This run uses the ASAP7 PDK with modified .lib files. The gates' delay, capacitance and power values were changed, so the results differ from those of the original ASAP7. The other PDK files (.lef, .gds, wire RC) are unchanged.

==> config.mk <==
export PLATFORM = asap7
export DESIGN_NAME = axis_rr_arbiter
export DESIGN_NICKNAME = d
export VERILOG_FILES = /design/src/rtl/axis_rr_arbiter.sv
export SDC_FILE = /design/constraint.sdc
export NUM_CORES = 1
export LEC_CHECK = 0
export ABC_AREA = 1
export BUFFER_PORTS_ARGS = -buffer_cell BUFx2_ASAP7_75t_R
export CORE_AREA = 1 1 21.6 21.8
export CORNER = TC
export CTS_BUF_LIST = BUFx16f_ASAP7_75t_R
export CTS_CLUSTER_DIAMETER = 30
export DETAILED_ROUTE_END_ITERATION = 10
export DIE_AREA = 0 0 22.6 22.8
export PLACE_DENSITY_LB_ADDON = 0.25
export SLEW_MARGIN = 5
export SYNTH_ARGS = -nofsm -noshare
export SYNTH_HDL_FRONTEND = slang
export SYNTH_SLANG_ARGS = --single-unit
export TC_NLDM_LIB_FILES = /design/modified/asap7sc7p5t_AO_RVT_TT_nldm_211120.lib /design/modified/asap7sc7p5t_INVBUF_RVT_TT_nldm_220122.lib /design/modified/asap7sc7p5t_OA_RVT_TT_nldm_211120.lib /design/modified/asap7sc7p5t_SIMPLE_RVT_TT_nldm_211120.lib /design/modified/asap7sc7p5t_SEQ_RVT_TT_nldm_220123.lib
==> constraint.sdc <==
# times in ps, capacitances in fF
create_clock -name clk -period 320 [get_ports clk]
set_clock_uncertainty 5 [all_clocks]
set_input_delay 48 -clock clk [delete_from_list [all_inputs] [get_ports clk]]
set_output_delay 48 -clock clk [all_outputs]
set_load 10 [all_outputs]
==> src/rtl/axis_rr_arbiter.sv <==
// Round-robin AXI-Stream arbiter: grants one source per packet (or per beat when LAST_ENABLE=0)
// and tags the shared output stream with the granted port index in m_axis_tid.
module axis_rr_arbiter #(
  parameter int unsigned NUM_PORTS   = 4,
  parameter int unsigned DATA_WIDTH  = 128,
  parameter int unsigned LAST_ENABLE = 1,
  localparam int unsigned GNT_WIDTH  = (NUM_PORTS > 1) ? $clog2(NUM_PORTS) : 1
) (
  input  logic                            clk,
  input  logic                            rst,
  input  logic [NUM_PORTS*DATA_WIDTH-1:0] s_axis_tdata,
  input  logic [NUM_PORTS-1:0]            s_axis_tvalid,
  input  logic [NUM_PORTS-1:0]            s_axis_tlast,
  output logic [NUM_PORTS-1:0]            s_axis_tready,
  output logic [DATA_WIDTH-1:0]           m_axis_tdata,
  output logic                            m_axis_tvalid,
  output logic                            m_axis_tlast,
  output logic [GNT_WIDTH-1:0]            m_axis_tid,
  input  logic                            m_axis_tready,
  output logic                            busy
);

  typedef enum logic {
    IDLE  = 1'b0,
    GRANT = 1'b1
  } state_e;

  state_e               state_q;
  logic [GNT_WIDTH-1:0] gnt_q;
  logic [GNT_WIDTH-1:0] last_gnt_q;
  logic [GNT_WIDTH-1:0] winner;
  logic                 found;
  logic [31:0]          idx;
  logic                 src_valid;
  logic                 src_last;
  logic                 release_pkt;

  // Search for the first requester starting just after the last served port.
  always_comb begin
    found  = 1'b0;
    winner = '0;
    idx    = '0;
    for (int unsigned i = 1; i <= NUM_PORTS; i++) begin
      idx = 32'(last_gnt_q) + 32'(i);
      if (idx >= 32'(NUM_PORTS)) idx = idx - 32'(NUM_PORTS);
      if (!found && s_axis_tvalid[idx[GNT_WIDTH-1:0]]) begin
        found  = 1'b1;
        winner = idx[GNT_WIDTH-1:0];
      end
    end
  end

  // Output mux driven by the current grant; only the granted port sees sink ready.
  always_comb begin
    m_axis_tdata  = '0;
    src_valid     = 1'b0;
    src_last      = 1'b0;
    s_axis_tready = '0;
    for (int unsigned p = 0; p < NUM_PORTS; p++) begin
      if (gnt_q == GNT_WIDTH'(p)) begin
        m_axis_tdata = s_axis_tdata[p*DATA_WIDTH +: DATA_WIDTH];
        src_valid    = s_axis_tvalid[p];
        src_last     = s_axis_tlast[p];
      end
    end
    if (state_q == GRANT) s_axis_tready[gnt_q] = m_axis_tready;
    m_axis_tvalid = (state_q == GRANT) && src_valid;
    m_axis_tlast  = (LAST_ENABLE != 0) ? src_last : 1'b1;
    m_axis_tid    = gnt_q;
    busy          = (state_q == GRANT);
    release_pkt   = m_axis_tvalid && m_axis_tready && m_axis_tlast;
  end

  // After reset last_gnt points at the top port so port 0 is searched first.
  always_ff @(posedge clk) begin
    if (!rst) begin
      state_q    <= IDLE;
      gnt_q      <= '0;
      last_gnt_q <= GNT_WIDTH'(NUM_PORTS - 1);
    end else begin
      case (state_q)
        IDLE: begin
          if (found) begin
            gnt_q   <= winner;
            state_q <= GRANT;
          end
        end
        GRANT: begin
          if (release_pkt) begin
            last_gnt_q <= gnt_q;
            state_q    <= IDLE;
          end
        end
        default: state_q <= IDLE;
      endcase
    end
  end

endmodule

==> asap7_excerpts/config.mk <==
# Excerpt of asap7/config.mk
# A value set with ?= is a default, which the design's own settings replace.
export DONT_USE_CELLS          = *x1p*_ASAP7* *xp*_ASAP7*
export DONT_USE_CELLS          += SDF* ICG*
export PLACE_DENSITY ?= 0.60
export MIN_ROUTING_LAYER       ?= M2
export MIN_CLK_ROUTING_LAYER   ?= M4
export MAX_ROUTING_LAYER       ?= M7
==> asap7_excerpts/tech.lef <==
# Excerpt of asap7/lef/asap7_tech_1x_201209.lef
LAYER M2
  TYPE ROUTING ;
  DIRECTION HORIZONTAL ;
  WIDTH 0.018 ;
  PITCH 0.045 0.036 ;
END M2
LAYER M3
  TYPE ROUTING ;
  DIRECTION VERTICAL ;
  PITCH 0.036 ;
  WIDTH 0.018 ;
END M3
LAYER M4
  TYPE ROUTING ;
  DIRECTION HORIZONTAL ;
  PITCH 0.048 ;
  WIDTH 0.024 ;
END M4
LAYER M5
  TYPE ROUTING ;
  DIRECTION VERTICAL ;
  PITCH 0.048 ;
  WIDTH 0.024 ;
END M5
LAYER M6
  TYPE ROUTING ;
  DIRECTION HORIZONTAL ;
  PITCH 0.064 ;
  WIDTH 0.032 ;
END M6
LAYER M7
  TYPE ROUTING ;
  DIRECTION VERTICAL ;
  PITCH 0.064 ;
  WIDTH 0.032 ;
  TYPE ROUTING ;
  DIRECTION VERTICAL ;
END M7
# Excerpt of asap7/lef/asap7sc7p5t_28_R_1x_220121a.lef
SITE asap7sc7p5t
  CLASS CORE ;
  SIZE 0.054 BY 0.270 ;
END asap7sc7p5t
==> asap7_excerpts/setRC.tcl <==
# Excerpt of asap7/setRC.tcl
# kohm/um and fF/um, for estimates until the routed wires are extracted.
set_layer_rc -layer M2 -resistance 4.62311E-02 -capacitance 1.84542E-01
set_layer_rc -layer M3 -resistance 3.63251E-02 -capacitance 1.53955E-01
set_layer_rc -layer M4 -resistance 2.03083E-02 -capacitance 1.89434E-01
set_layer_rc -layer M5 -resistance 1.93005E-02 -capacitance 1.71593E-01
set_layer_rc -layer M6 -resistance 1.18619E-02 -capacitance 1.76146E-01
set_layer_rc -layer M7 -resistance 1.25311E-02 -capacitance 1.47030E-01
set_wire_rc -signal -resistance 3.23151E-02 -capacitance 1.73323E-01
set_wire_rc -clock -resistance 5.13971E-02 -capacitance 1.44549E-01
==> asap7_excerpts/modified/cells.lib <==
/* modified .lib (not the original values) */
/* An excerpt, not the whole library; the values are the modified ones that the flow read. Cells:
   for some kinds of gate, the type with the most total area after synthesis of the first run. It
   also covers part of the worst setup path after synthesis of the first run. Some of that path's
   arcs have their delay table, with only the index points near the path's slews and loads. Where
   several tables fit an arc's edges, the slowest sets its delay; tables that set no delay on this
   path are left out. The other tables are samples, cut to their first index points. All files have
   the units and conditions of the first. Other cells, attributes and tables are omitted. */
/* /design/modified/asap7sc7p5t_AO_RVT_TT_nldm_211120.lib (modified) */
library (asap7sc7p5t_AO_RVT_TT_nldm_211120) {
  delay_model : table_lookup;
  capacitive_load_unit (1,ff);
  leakage_power_unit : "1pW";
  time_unit : "1ps";
  voltage_unit : "1V";
  input_threshold_pct_fall : 50;
  input_threshold_pct_rise : 50;
  nom_voltage : 0.7;
  output_threshold_pct_fall : 50;
  output_threshold_pct_rise : 50;
  slew_lower_threshold_pct_fall : 10;
  slew_lower_threshold_pct_rise : 10;
  slew_upper_threshold_pct_fall : 90;
  slew_upper_threshold_pct_rise : 90;
  lu_table_template (delay_template_7x7_x1) {
    variable_1 : input_net_transition;
    variable_2 : total_output_net_capacitance;
  }
  power_lut_template (power_template_7x7_x1) {
    variable_1 : input_transition_time;
    variable_2 : total_output_net_capacitance;
  }
  cell (AO22x1_ASAP7_75t_R) {
    area : 0.13122;
    leakage_power () {
      value : 142.578;
    }
    pin (Y) {
      direction : output;
      function : "(A1 * A2) + (B1 * B2)";
      max_capacitance : 46.08;
      timing () {
        related_pin : "A1";
        timing_sense : positive_unate;
        timing_type : combinational;
        cell_rise (delay_template_7x7_x1) {
          index_1 ("5, 10, 20");
          index_2 ("0.72, 1.44, 2.88");
          values ( \
            "16.3744, 19.1707, 24.0543", \
            "17.2969, 20.0911, 24.9746", \
            "19.0954, 21.8832, 26.769" \
          );
        }
      }
      internal_power () {
        related_pin : "B2";
        when : "(!A1 * !A2 * B1)";
        rise_power (power_template_7x7_x1) {
          index_1 ("5, 10");
          index_2 ("0.72, 1.44");
          values ( \
            "0.0912991, 0.0950409", \
            "0.0888096, 0.0921694" \
          );
        }
      }
    }
    pin (A1) {
      direction : input;
      capacitance : 0.462875;
    }
    pin (A2) {
      direction : input;
      capacitance : 0.506634;
    }
    pin (B1) {
      direction : input;
      capacitance : 0.492196;
    }
    pin (B2) {
      direction : input;
      capacitance : 0.525068;
    }
  }
}
/* /design/modified/asap7sc7p5t_INVBUF_RVT_TT_nldm_220122.lib (modified) */
library (asap7sc7p5t_INVBUF_RVT_TT_nldm_211120) {
  lu_table_template (delay_template_7x7_x1) {
    variable_1 : input_net_transition;
    variable_2 : total_output_net_capacitance;
  }
  power_lut_template (power_template_7x7_x1) {
    variable_1 : input_transition_time;
    variable_2 : total_output_net_capacitance;
  }
  cell (BUFx2_ASAP7_75t_R) {
    area : 0.0729;
    leakage_power () {
      value : 221.01;
    }
    pin (Y) {
      direction : output;
      function : "A";
      max_capacitance : 92.16;
      timing () {
        related_pin : "A";
        timing_sense : positive_unate;
        timing_type : combinational;
        cell_fall (delay_template_7x7_x1) {
          index_1 ("10, 20, 40");
          index_2 ("1.44, 2.88, 5.76");
          values ( \
            "12.6972, 14.6316, 17.9475", \
            "15.0156, 16.896, 20.1698", \
            "19.0709, 21.0556, 24.3846" \
          );
        }
      }
      internal_power () {
        related_pin : "A";
        rise_power (power_template_7x7_x1) {
          index_1 ("5, 10, 20");
          index_2 ("1.44, 2.88");
          values ( \
            "0.166841, 0.17482", \
            "0.163342, 0.170658", \
            "0.156059, 0.160729" \
          );
        }
      }
    }
    pin (A) {
      direction : input;
      capacitance : 0.65182;
    }
  }
  cell (INVx1_ASAP7_75t_R) {
    area : 0.04374;
    leakage_power () {
      value : 53.7167;
    }
    pin (Y) {
      direction : output;
      function : "!A";
      max_capacitance : 46.08;
      timing () {
        related_pin : "A";
        timing_sense : negative_unate;
        timing_type : combinational;
        cell_fall (delay_template_7x7_x1) {
          index_1 ("10, 20");
          index_2 ("2.88, 5.76");
          values ( \
            "17.2107, 28.0131", \
            "21.346, 32.1285" \
          );
        }
      }
    }
    pin (A) {
      direction : input;
      capacitance : 0.576533;
    }
  }
}
/* /design/modified/asap7sc7p5t_OA_RVT_TT_nldm_211120.lib (modified) */
library (asap7sc7p5t_OA_RVT_TT_nldm_211120) {
  lu_table_template (delay_template_7x7_x1) {
    variable_1 : input_net_transition;
    variable_2 : total_output_net_capacitance;
  }
  power_lut_template (power_template_7x7_x1) {
    variable_1 : input_transition_time;
    variable_2 : total_output_net_capacitance;
  }
  cell (OA22x2_ASAP7_75t_R) {
    area : 0.1458;
    leakage_power () {
      value : 280.525;
    }
    pin (Y) {
      direction : output;
      function : "(A1 * B1) + (A1 * B2) + (A2 * B1) + (A2 * B2)";
      max_capacitance : 92.16;
      timing () {
        related_pin : "B2";
        timing_sense : positive_unate;
        timing_type : combinational;
        when : "(A1 * !A2 * !B1)";
        cell_fall (delay_template_7x7_x1) {
          index_1 ("10, 20");
          index_2 ("5.76, 11.52, 23.04");
          values ( \
            "39.0469, 49.8692, 69.9956", \
            "42.3806, 53.2073, 73.3453" \
          );
        }
      }
      internal_power () {
        related_pin : "B2";
        when : "(!A1 * A2 * !B1)";
        rise_power (power_template_7x7_x1) {
          index_1 ("5, 10");
          index_2 ("1.44, 2.88, 5.76");
          values ( \
            "0.142132, 0.149048, 0.156176", \
            "0.139281, 0.145936, 0.153186" \
          );
        }
      }
    }
    pin (A1) {
      direction : input;
      capacitance : 0.46515;
    }
    pin (A2) {
      direction : input;
      capacitance : 0.497984;
    }
    pin (B1) {
      direction : input;
      capacitance : 0.425129;
    }
    pin (B2) {
      direction : input;
      capacitance : 0.47146;
    }
  }
}
/* /design/modified/asap7sc7p5t_SIMPLE_RVT_TT_nldm_211120.lib (modified) */
library (asap7sc7p5t_SIMPLE_RVT_TT_nldm_211120) {
  lu_table_template (delay_template_7x7_x1) {
    variable_1 : input_net_transition;
    variable_2 : total_output_net_capacitance;
  }
  cell (AND2x2_ASAP7_75t_R) {
    area : 0.08748;
    leakage_power () {
      value : 250.143;
    }
    pin (Y) {
      direction : output;
      function : "(A * B)";
      max_capacitance : 92.16;
      timing () {
        related_pin : "B";
        timing_sense : positive_unate;
        timing_type : combinational;
        cell_rise (delay_template_7x7_x1) {
          index_1 ("10, 20, 40");
          index_2 ("2.88, 5.76");
          values ( \
            "18.4855, 23.1884", \
            "20.7517, 25.4685", \
            "24.6389, 29.41" \
          );
        }
      }
    }
    pin (A) {
      direction : input;
      capacitance : 0.405994;
    }
    pin (B) {
      direction : input;
      capacitance : 0.44211;
    }
  }
  cell (NAND2x2_ASAP7_75t_R) {
    area : 0.1458;
    leakage_power () {
      value : 233.563;
    }
    pin (Y) {
      direction : output;
      function : "(!A) + (!B)";
      max_capacitance : 92.16;
      timing () {
        related_pin : "A";
        timing_sense : negative_unate;
        timing_type : combinational;
        cell_rise (delay_template_7x7_x1) {
          index_1 ("5, 10");
          index_2 ("1.44, 2.88");
          values ( \
            "11.1326, 14.4116", \
            "12.9616, 16.1959" \
          );
        }
      }
    }
    pin (A) {
      direction : input;
      capacitance : 2.1527;
    }
    pin (B) {
      direction : input;
      capacitance : 2.28426;
    }
  }
  cell (NOR2x1_ASAP7_75t_R) {
    area : 0.08748;
    leakage_power () {
      value : 104.22;
    }
    pin (Y) {
      direction : output;
      function : "(!A * !B)";
      max_capacitance : 46.08;
      timing () {
        related_pin : "A";
        timing_sense : negative_unate;
        timing_type : combinational;
        cell_rise (delay_template_7x7_x1) {
          index_1 ("5, 10, 20");
          index_2 ("0.72, 1.44");
          values ( \
            "11.5852, 15.0874", \
            "13.4621, 16.9919", \
            "16.4421, 20.3699" \
          );
        }
      }
    }
    pin (A) {
      direction : input;
      capacitance : 1.24169;
    }
    pin (B) {
      direction : input;
      capacitance : 1.2613;
    }
  }
  cell (XNOR2x2_ASAP7_75t_R) {
    area : 0.16038;
    leakage_power () {
      value : 231.806;
    }
    pin (Y) {
      direction : output;
      function : "(A * B) + (!A * !B)";
      max_capacitance : 92.16;
      timing () {
        related_pin : "A";
        timing_sense : positive_unate;
        timing_type : combinational;
        when : "B";
        cell_rise (delay_template_7x7_x1) {
          index_1 ("5, 10, 20");
          index_2 ("1.44, 2.88");
          values ( \
            "15.8643, 18.5416", \
            "16.7008, 19.3777", \
            "18.3294, 20.9975" \
          );
        }
      }
    }
    pin (A) {
      direction : input;
      capacitance : 1.16719;
    }
    pin (B) {
      direction : input;
      capacitance : 1.12842;
    }
  }
}
/* /design/modified/asap7sc7p5t_SEQ_RVT_TT_nldm_220123.lib (modified) */
library (asap7sc7p5t_SEQ_RVT_TT_nldm_220123) {
  lu_table_template (delay_template_7x7) {
    variable_1 : input_net_transition;
    variable_2 : total_output_net_capacitance;
  }
  cell (DFFHQNx1_ASAP7_75t_R) {
    area : 0.2916;
    leakage_power () {
      value : 307.848;
    }
    pin (QN) {
      direction : output;
      function : "IQN";
      max_capacitance : 46.08;
      timing () {
        related_pin : "CLK";
        timing_sense : non_unate;
        timing_type : rising_edge;
        cell_fall (delay_template_7x7) {
          index_1 ("5, 10, 20");
          index_2 ("2.88, 5.76, 11.52");
          values ( \
            "62.4816, 75.6535, 97.523", \
            "64.3241, 77.4964, 99.3605", \
            "67.7916, 80.9671, 102.839" \
          );
        }
      }
    }
    pin (CLK) {
      direction : input;
      capacitance : 0.512715;
    }
    pin (D) {
      direction : input;
      capacitance : 0.603528;
    }
    ff (IQN,IQNN) {
      clocked_on : "CLK";
      next_state : "!D";
    }
  }
}
The following results are with the modified .lib, not the original.
== The excerpt's cells in the synthesized netlist of the first run ==
{| class="wikitable"
|+ Cells by type
! cell type !! number !! area of all instances (µm²)
|-
| AO22x1 || 128 || 16.796
|-
| OA22x2 || 97 || 14.143
|-
| BUFx2 || 65 || 4.738
|-
| AND2x2 || 17 || 1.487
|-
| DFFHQNx1 || 5 || 1.458
|-
| INVx1 || 13 || 0.569
|-
| NAND2x2 || 2 || 0.292
|-
| XNOR2x2 || 1 || 0.160
|-
| NOR2x1 || 1 || 0.087
|-
| other types (15) || 182 || 19.085
|-
| all cells || 511 || 58.816
|}

== Cell delays on the worst setup path before layout of the first run ==
Ideal clock, no wire load.

* Kind: flip-flop to output port
* Clock arrival at the launching flip-flop: 0.0 ps

{| class="wikitable"
|+ Arc by arc
! cell type !! arc !! edges !! input transition (ps) !! fanout !! output load (fF) !! arc delay (ps)
|-
| DFFHQNx1 || CLK->QN || rise->fall || 0.0 || 6 || 5.49 || 72.6
|-
| INVx3 || A->Y || fall->rise || 54.5 || 10 || 6.33 || 31.6
|-
| AND2x2 || B->Y || rise->rise || 36.8 || 5 || 3.94 || 25.8
|-
| INVx1 || A->Y || rise->fall || 17.2 || 7 || 4.56 || 26.5
|-
| BUFx2 || A->Y || fall->fall || 38.4 || 10 || 5.22 || 23.4
|-
| BUFx2 || A->Y || fall->fall || 14.2 || 10 || 4.66 || 17.6
|-
| OA22x2 || B2->Y || fall->fall || 12.7 || 1 || 10.00 || 47.9
|}

* Arrival time: 245.4 ps
* Required time: 267.0 ps
* Path slack: 21.6 ps

The following results are with the modified .lib, not the original.
==> results.toml, run 1 <==
[setup_path]
crit_path_max_fanout = 20
path_class = "reg2out"
cpPeakStageDelay_ps = 66
cp-end-kind = "primary output"
critPathSlowestCell = "DFFHQNx1"
cp_cell_sequence = "BUFx3, AND2x2, BUFx3, BUFx3, AO22x1, OA22x2, BUFx2"
crit_path_frequent_cell = "BUFx3"
startpoint_type = "flop"
worstPathRequired_ps = 267
cp_data_arrival_time_ps = 253

[clock_network]
cts.sinks = 5
clk_pin_slew_ps = 5
cts_resized = 0
clk_latency_ps = 22
tritoncts = "done"
cts.path.max_buffers = 2
cts_setup_buffers = 0
cts_max_level = 1
root_buffer = "BUFx16f"
cts_made_buffers = 3
postCtsHoldBufs = 0

[sta]
finalSetupViolations = 0
maxSlewViolCount = 0
layout_setup_ws_ps = 14.4
final.setup.tns_ps = 0
rsz0062_at_grt = "no"
achievable-frequency_mhz = 3270
hold_viol = 0
min_period_ps = 306
tightest_slew_ps = 121
slew_headroom = 0.622
post-route-period-util = 0.955

[floorplanning]
die-area_um2 = 515
die_h_um = 22.8
core_um2 = 422
row_count = 76
ioPinCount = 660
die_w_um = 22.6
initial_core_util = 0.139

[global_route]
grt_pass1_wl_um = 5500
grt_max_degree = 81
grt_remaining_overflow = 0
grt_pass1_vias = 8933
grt_use_total = 0.0856

[routing]
wl_m2_um = 1310
firstDrtPassIters = 4
routed-wl-m4_um = 675
vias = 9202
drtAntennaViolNets = 0
drt_iter0_drc = 283
via_per_inst = 7.13
wl_m3_um = 1440
drc = 0
totalWireLength_um = 3970
wl_per_cell_um = 3.08

[synth]
synth_top_cell_by_area = "AO22x1"
synth.avg_cell_area_um2 = 0.115
synth-warning-count = 1
synth_seq_area_share = 0.0248
synth_cell_type_count = 24
synth.net_count = 1034
synth_top_area_share = 0.286
syn_area_um2 = 58.8
ys.flop_type = "DFFHQNx1"
yosys-top-cells-area = "AO22x1 29%, OA22x2 24%, AO21x1 15%, BUFx2 8.1%, AO221x1 7.7%"
async_reset_ff_frac = 0
syn_inst = 511
ys_seq_elements = 5

[power]
peakVddDrop_uv = 2660
power_density_nw_per_um2 = 10900
leakagePower_nw = 137
finalPower_mw = 1.20

[run]
max-cap-violations = 0

[final_layout]
drive_gt1_frac = 0.721
area_growth_syn_to_layout_pct = 88.0
fillers = 1999
antennaDiodeCount = 0
nets = 1662

[status]
status = "finished, final reports clean"

[min_path]
hold_path.class = "in2reg"

[placement]
routabilityCongestion = 0.612
dp_slack_ps = 40.8
io_buffers = 659
hpwl_um = 3390
## where the power goes
group / switching, mW / internal, mW / total (mW)
Sequential: 0.00231 / 0.0157 / 0.0180
Clock: 0.0158 / 0.0628 / 0.0787
Combinational: 0.729 / 0.376 / 1.11
Total: 0.747 / 0.455 / 1.20
## per-stage QoR
step / cell area, um2 / std cells / util / hold slack [ps]
6_report: 111 / 1290 / 0.262 / 41.5
5_1_grt: 111 / 1290 / 0.262 / 42.2
4_1_cts: 111 / 1290 / 0.262 / 41.1
3_5_place_dp: 110 / 1286 / 0.260 / 64.9
3_3_place_gp: 110 / 1286 / 0.260 / 64.7
2_1_floorplan: 58.8 / 511 / - / 52.7
## final timing paths
| path | startpoint | end | slack (ps) | cells after the start |
|---|---|---|---|---|
| min reg2reg | busy | busy | 66 | 2 |
| max reg2reg | m_axis_tid[0] | last_gnt_q[0] | 54 | 10 |
| max | m_axis_tid[0] | m_axis_tdata[46] | 14 | 7 |
| min | rst | last_gnt_q[0] | 41 | 3 |
## cells in the mapped netlist, types with 3 or more instances
cell	count
AND2x2	17
AND3x1	11
AO21x1	102
AO221x1	31
AO22x1	128
AO31x2	3
AOI21x1	14
BUFx2	65
DFFHQNx1	5
INVx1	13
INVx2	3
OA22x2	97
OAI21x1	8
## worst max-delay path, delay by kind of cell (launching register included)
| kind | cells | cell delay (ps) |
|---|---|---|
| DFF | 1 | 66 |
| and+or+nand+nor | 1 | 18 |
| AOI/OAI and AO/OA | 2 | 52 |
| buffers and inverters | 4 | 82 |
## metal layers
layer	GRT usage	share of wire
M5	0.0666	0.14
M4	0.0558	0.17
M6	0	0.00025
M7	0	0
M2	0.173	0.33
M3	0.135	0.36
## state kept, by name, indices dropped and copies added (netlist names)
register,flops
last_gnt_q,2
m_axis_tid,2
busy,1
## cell families after synthesis
logic type	share of synthesized area
DFF	0.0248
and+or+nand+nor	0.0580
AOI/OAI and AO/OA	0.813
xor gates and xnor gates	0.00545
buffers and inverters	0.0987
## area by class of cell
class                           count  area, um2  share of cell area
Sequential cell                     5       1.46              0.0132
Multi-Input combinational cell    422       51.6               0.466
Timing Repair Buffer              689       51.2               0.463
Clock buffer                        3      0.962             0.00870
Inverter                           18      0.948             0.00857
Tap cell                          152       4.43              0.0401
Clock inverter                      1     0.0437            0.000396
## cells in the final DEF (no fill, tap or decap), types with 5 or more instances in the layout
cell | Yosys | layout
INVx1 | 13 | 13
DFFHQNx1 | 5 | 5
BUFx6f | 1 | 7
BUFx2 | 65 | 659
AOI21x1 | 14 | 14
AND2x2 | 17 | 17
AO221x1 | 31 | 31
AND3x1 | 11 | 11
OA22x2 | 97 | 97
AO21x1 | 102 | 102
BUFx3 | 0 | 22
OAI21x1 | 8 | 8
AO22x1 | 128 | 128
(Power assumes the default switching activity.)
==> run 2: changes to the inputs <==
Settings changed: CTS_CLUSTER_DIAMETER 30 to not set, PLACE_DENSITY_LB_ADDON 0.25 to not set.
The following results are with the modified .lib, not the original.
==> results.toml, run 2 (synthesis results as in run 1) <==
[global_route]
grt_pass1_wl_um = 5560
grt_pass1_vias = 9088
grt_use_total = 0.0867
grtUsagem2 = 0.172
grt_max_degree = 55
grt.busiest_layer = "M2"
grt_remaining_overflow = 0
m3_usage = 0.145
grt_use_m4 = 0.0612

[floorplanning]
die_w_um = 22.6
die-area_um2 = 515
initial_core_util = 0.139
core_um2 = 422
die_h_um = 22.8
ioPinCount = 660
row_count = 76

[routing]
wl_per_cell_um = 3.08
totalWireLength_um = 3980
vias = 9369
drt_iter0_drc = 240
firstDrtPassIters = 4
via_per_inst = 7.26
drtAntennaViolNets = 0
drc = 0

[setup_path]
cp-end-kind = "primary output"
cp_data_arrival_time_ps = 258
r2r_cells = 9
startpoint_type = "flop"
crit_path_max_fanout = 16
path_class = "reg2out"
worstPathRequired_ps = 267

[placement]
routabilityCongestion = 0.654
hpwl_um = 3460
dp.cells = 1285
io_buffers = 659
dp_slack_ps = 29.1
place_area_um2 = 110

[sta]
post-route-period-util = 0.973
maxSlewViolCount = 0
hold_viol = 0
achievable-frequency_mhz = 3210
rsz0062_at_grt = "no"
slew_headroom = 0.677
min_period_ps = 311
final.setup.tns_ps = 0
tightest_slew_ps = 103
finalSetupViolations = 0
layout_setup_ws_ps = 8.59

[final_layout]
nets = 1662
antennaDiodeCount = 0
area_growth_syn_to_layout_pct = 88.3
stdcell_area_um2 = 111
fin_cells = 1290
layout_commonest_cell = "BUFx2"
drive_gt1_frac = 0.721
mostFrequentLayoutCells = "659 x BUFx2, 128 x AO22x1, 102 x AO21x1, 97 x OA22x2, 31 x AO221x1"
fillers = 1907

[min_path]
holdPathStages = 3
hold_path.class = "in2reg"

[clock_network]
clk_latency_ps = 22
clk_pin_slew_ps = 4
root_buffer = "BUFx16f"
tritoncts = "done"
cts.sinks = 5
cts_made_buffers = 3
cts.path.max_buffers = 2
cts_max_level = 1

[run]
max-cap-violations = 0

[power]
peakVddDrop_uv = 3120
power_density_nw_per_um2 = 11000
leakagePower_nw = 138
finalPower_mw = 1.21

[status]
status = "finished, final reports clean"
==> run 2: cell count changes in the layout (fill, tap and decap cells not counted) <==
cell	change
BUFx6f	+5
BUFx3	-4
BUFx10	-1
==> run 2: per-layer routing <==
layer  up-vias  wire (um)
M1        3392          -
M7           -          0
M4         405        795
M3        1070       1520
M5           0        446
M6           0          0
M2        4502       1210
==> run 2: where the power goes <==
| group | switching, mW | total (mW) | internal, mW |
|---|---|---|---|
| Sequential | 0.00166 | 0.0174 | 0.0157 |
| Combinational | 0.739 | 1.12 | 0.379 |
| Clock | 0.0149 | 0.0777 | 0.0628 |
| Total | 0.755 | 1.21 | 0.458 |
==> run 2: final timing paths <==
path                               startpoint               end  slack, ps
worst max-delay path            m_axis_tid[1]  m_axis_tdata[55]          9
worst min-delay path                      rst     last_gnt_q[1]         42
worst max register to register  m_axis_tid[1]     last_gnt_q[0]         69
worst min register to register           busy              busy         68
==> run 2: worst max-delay path, cell delays in order, from the launching register on <==
cell and delay, ps:
DFFHQNx1 61, BUFx3 20, AND2x2 27, BUFx6f 19, BUFx3 21, AO22x1 28
AO221x1 26, BUFx2 22
==> run 2: final cells by class <==
class / instances / area [um2] / area share
tap: 152 / 4.43 / 0.0400
timing repair buffer: 689 / 51.4 / 0.464
clock inverter: 1 / 0.0437 / 0.000395
clock buffer: 3 / 0.962 / 0.00869
sequential: 5 / 1.46 / 0.0132
inverter: 18 / 0.948 / 0.00856
multi-input combinational: 422 / 51.6 / 0.465
==> run 2: stage by stage <==
stage / hold slack [ps] / util
3_3_place_gp: 64.5 / 0.260
3_5_place_dp: 64.6 / 0.260
6_report: 41.8 / 0.262
5_1_grt: 42.9 / 0.262
2_1_floorplan: 52.7 / -
4_1_cts: 40.9 / 0.262
==> run 2: repair_timing <==
item                                    in CTS  in global routing
hold buffers                                 0                  0
gates resized for setup                      0                  0
endpoints found under the setup margin       0                  2
setup buffers                                0                  1
==> run 3: changes to the inputs <==
Settings changed: ABC_AREA 1 to not set, CORE_AREA 1 1 21.6 21.8 to 1 1 21.8 22, DIE_AREA 0 0 22.6 22.8 to 0 0 22.8 23.
The following results are with the modified .lib, not the original.
==> results.toml, run 3 <==
[status]
status = "finished, violations left"
violations = "negative setup slack"

[power]
switching_share = 0.535
peakVddDrop_uv = 2450
internal-power_uw = 525
finalPower_mw = 1.13
power_density_nw_per_um2 = 8480
p_comb_frac = 0.914
pwr-share-seq = 0.016
switchingPower_uw = 604
clockPowerShare = 0.070
leakagePower_nw = 189

[synth]
yosys-top-cells-area = "AND2x2 28%, AO21x1 28%, OA21x2 16%, OR2x2 14%, BUFx2 7.4%"
synth.avg_cell_area_um2 = 0.0897
synth_top_area_share = 0.281
synth_cell_type_count = 26
synth_top_cell_by_area = "AND2x2"
synth_seq_area_share = 0.0177
async_reset_ff_frac = 0
synth.net_count = 1439
ys.flop_type = "DFFHQNx1"
synthTopCellsByCount = "264 x AND2x2, 264 x AO21x1, 131 x OR2x2"
syn_inst = 916
syn_area_um2 = 82.2
synth-warning-count = 1
ys_seq_elements = 5

[routing]
wl_m3_um = 1580
totalWireLength_um = 3980
drc = 0
firstDrtPassIters = 3
wl_m2_um = 1280
routed-wl-m4_um = 678
vias = 10702
wl_per_cell_um = 2.37
drtAntennaViolNets = 0
via_per_inst = 6.38
drt_iter0_drc = 237

[setup_path]
startpoint_type = "flop"
r2r_cells = 7
cp-end-kind = "primary output"
path_class = "reg2out"
worstPathRequired_ps = 267
rrSetupSlack_ps = 67
r2r_end = "last_gnt_q[0]"
crit_path_max_fanout = 76
cp_data_arrival_time_ps = 270
rr_startpoint = "m_axis_tid[1]"
crit_start = "m_axis_tid[0]"

[final_layout]
nets = 2048
fin_cells = 1678
fillers = 2245
multi_input_area_um2 = 73.8
layout_commonest_cell = "BUFx2"
area_growth_syn_to_layout_pct = 62.0
mostFrequentLayoutCells = "658 x BUFx2, 264 x AND2x2, 264 x AO21x1, 131 x OR2x2, 129 x OA21x2"
drive_gt1_frac = 0.808
antennaDiodeCount = 0
register_area_um2 = 1.52

[sta]
layout_setup_ws_ps = -3.42
rsz0062_at_grt = "yes"
hold_viol = 0
finalSetupViolations = 2
min_period_ps = 323
slew_headroom = 0.468
achievable-frequency_mhz = 3090
final.setup.tns_ps = -3.55
post-route-period-util = 1.01
tightest_slew_ps = 170
maxSlewViolCount = 0

[clock_network]
clk_pin_slew_ps = 4
root_buffer = "BUFx16f"
clk_latency_ps = 22
tritoncts = "done"
cts_made_buffers = 3
cts.sinks = 5
cts_max_level = 1
cts.path.max_buffers = 2
postCtsHoldBufs = 0

[run]
max-cap-violations = 0

[floorplanning]
row_count = 77
die_h_um = 23
initial_core_util = 0.191
ioPinCount = 660
die-area_um2 = 524
core_um2 = 431
die_w_um = 22.8

[placement]
dp.cells = 1673
routabilityCongestion = 0.585
hpwl_um = 3430
io_buffers = 659

[global_route]
grt_remaining_overflow = 0
grt_pass1_wl_um = 5870
grt_max_degree = 77
grt_pass1_vias = 10798
grt_use_total = 0.0871

[min_path]
hold_start = "rst"
hold_path.class = "in2reg"
whs_endpoint = "last_gnt_q[1]"
holdPathStages = 2
## run 3: cell types whose count changed in the layout (fill, tap and decap cells not counted), sizes merged, moves of 6 or more
| cell | previous run | this run |
|---|---|---|
| OA22 | 97 | 0 |
| OA21 | 0 | 129 |
| AOI21 | 14 | 3 |
| AND3 | 11 | 4 |
| AND2 | 19 | 264 |
| OR2 | 0 | 131 |
| AO22 | 128 | 1 |
| INV | 19 | 11 |
| AO21 | 102 | 265 |
| OAI21 | 8 | 2 |
| AO221 | 31 | 0 |
## run 3: area by class of cell
type | instances | area share
multi-input combinational | 814 | 0.555
clock inverter | 1 | 0.000329
clock buffer | 3 | 0.00723
inverter | 10 | 0.00416
tap | 154 | 0.0337
sequential | 5 | 0.0114
timing repair buffer | 691 | 0.389
## run 3: repair_timing
action | in CTS | in global routing
gates resized for setup | 0 | 2
setup endpoints to repair | 0 | 17
setup buffers | 0 | 1
## run 3: worst max path at each step
| stage | to | slack (ps) | cells after the start |
|---|---|---|---|
| final | m_axis_tdata[61] | -3 | 4 |
| after detailed placement | m_axis_tdata[52] | 34 | 7 |
| after global placement | m_axis_tdata[52] | 34 | 7 |
| after global routing | m_axis_tdata[52] | -0.06 | 7 |
| after CTS | m_axis_tdata[52] | 9 | 7 |
| after floorplan | s_axis_tready[3] | 50 | 6 |
## run 3: power groups by stage
| stage | sequential, mW | clock, mW | combinational (mW) |
|---|---|---|---|
| 4_1_cts | 0.0183 | 0.0794 | 1.04 |
| 3_3_place_gp | 0.0184 | 0 | 1.03 |
| 2_1_floorplan | 0.0173 | 0 | 0.787 |
| 6_report | 0.0183 | 0.0785 | 1.03 |
| 3_5_place_dp | 0.0184 | 0 | 1.03 |
| 5_1_grt | 0.0184 | 0.0809 | 1.07 |
## run 3: kinds of logic (layout without fill, tap and decap cells)
logic type / after synthesis / count (layout) / synth area share
AO/OA/AOI/OAI: 408 / 408 / 0.465
AND/OR/NAND/NOR: 406 / 406 / 0.433
buffers and inverters: 97 / 705 / 0.0837
flip-flops: 5 / 5 / 0.0177
## run 3: through the flow
stage	hold WS [ps]	area (um2)	setup WS, ps	util
2_1_floorplan	37.1	82.2	50.1	-
3_3_place_gp	51.9	132	34.2	0.306
3_5_place_dp	52.0	132	33.6	0.306
4_1_cts	27.5	133	8.69	0.308
5_1_grt	28.8	133	-0.0636	0.309
6_report	28.4	133	-3.42	0.309
## run 3: layer usage
layer  part of all wire  vias up  GRT usage
M7                    0        -          0
M6                    0        0          0
M4                 0.17      375     0.0558
M2                 0.32     5058      0.173
M5                 0.11        2     0.0534
M3                 0.40      973      0.151
M1                    -     4294          -
## run 3: critical path: stages, from the launching register on
cell	delay (ps)
DFFHQNx3	83
BUFx12f	19
OR2x2	51
OA21x2	21
BUFx3	19
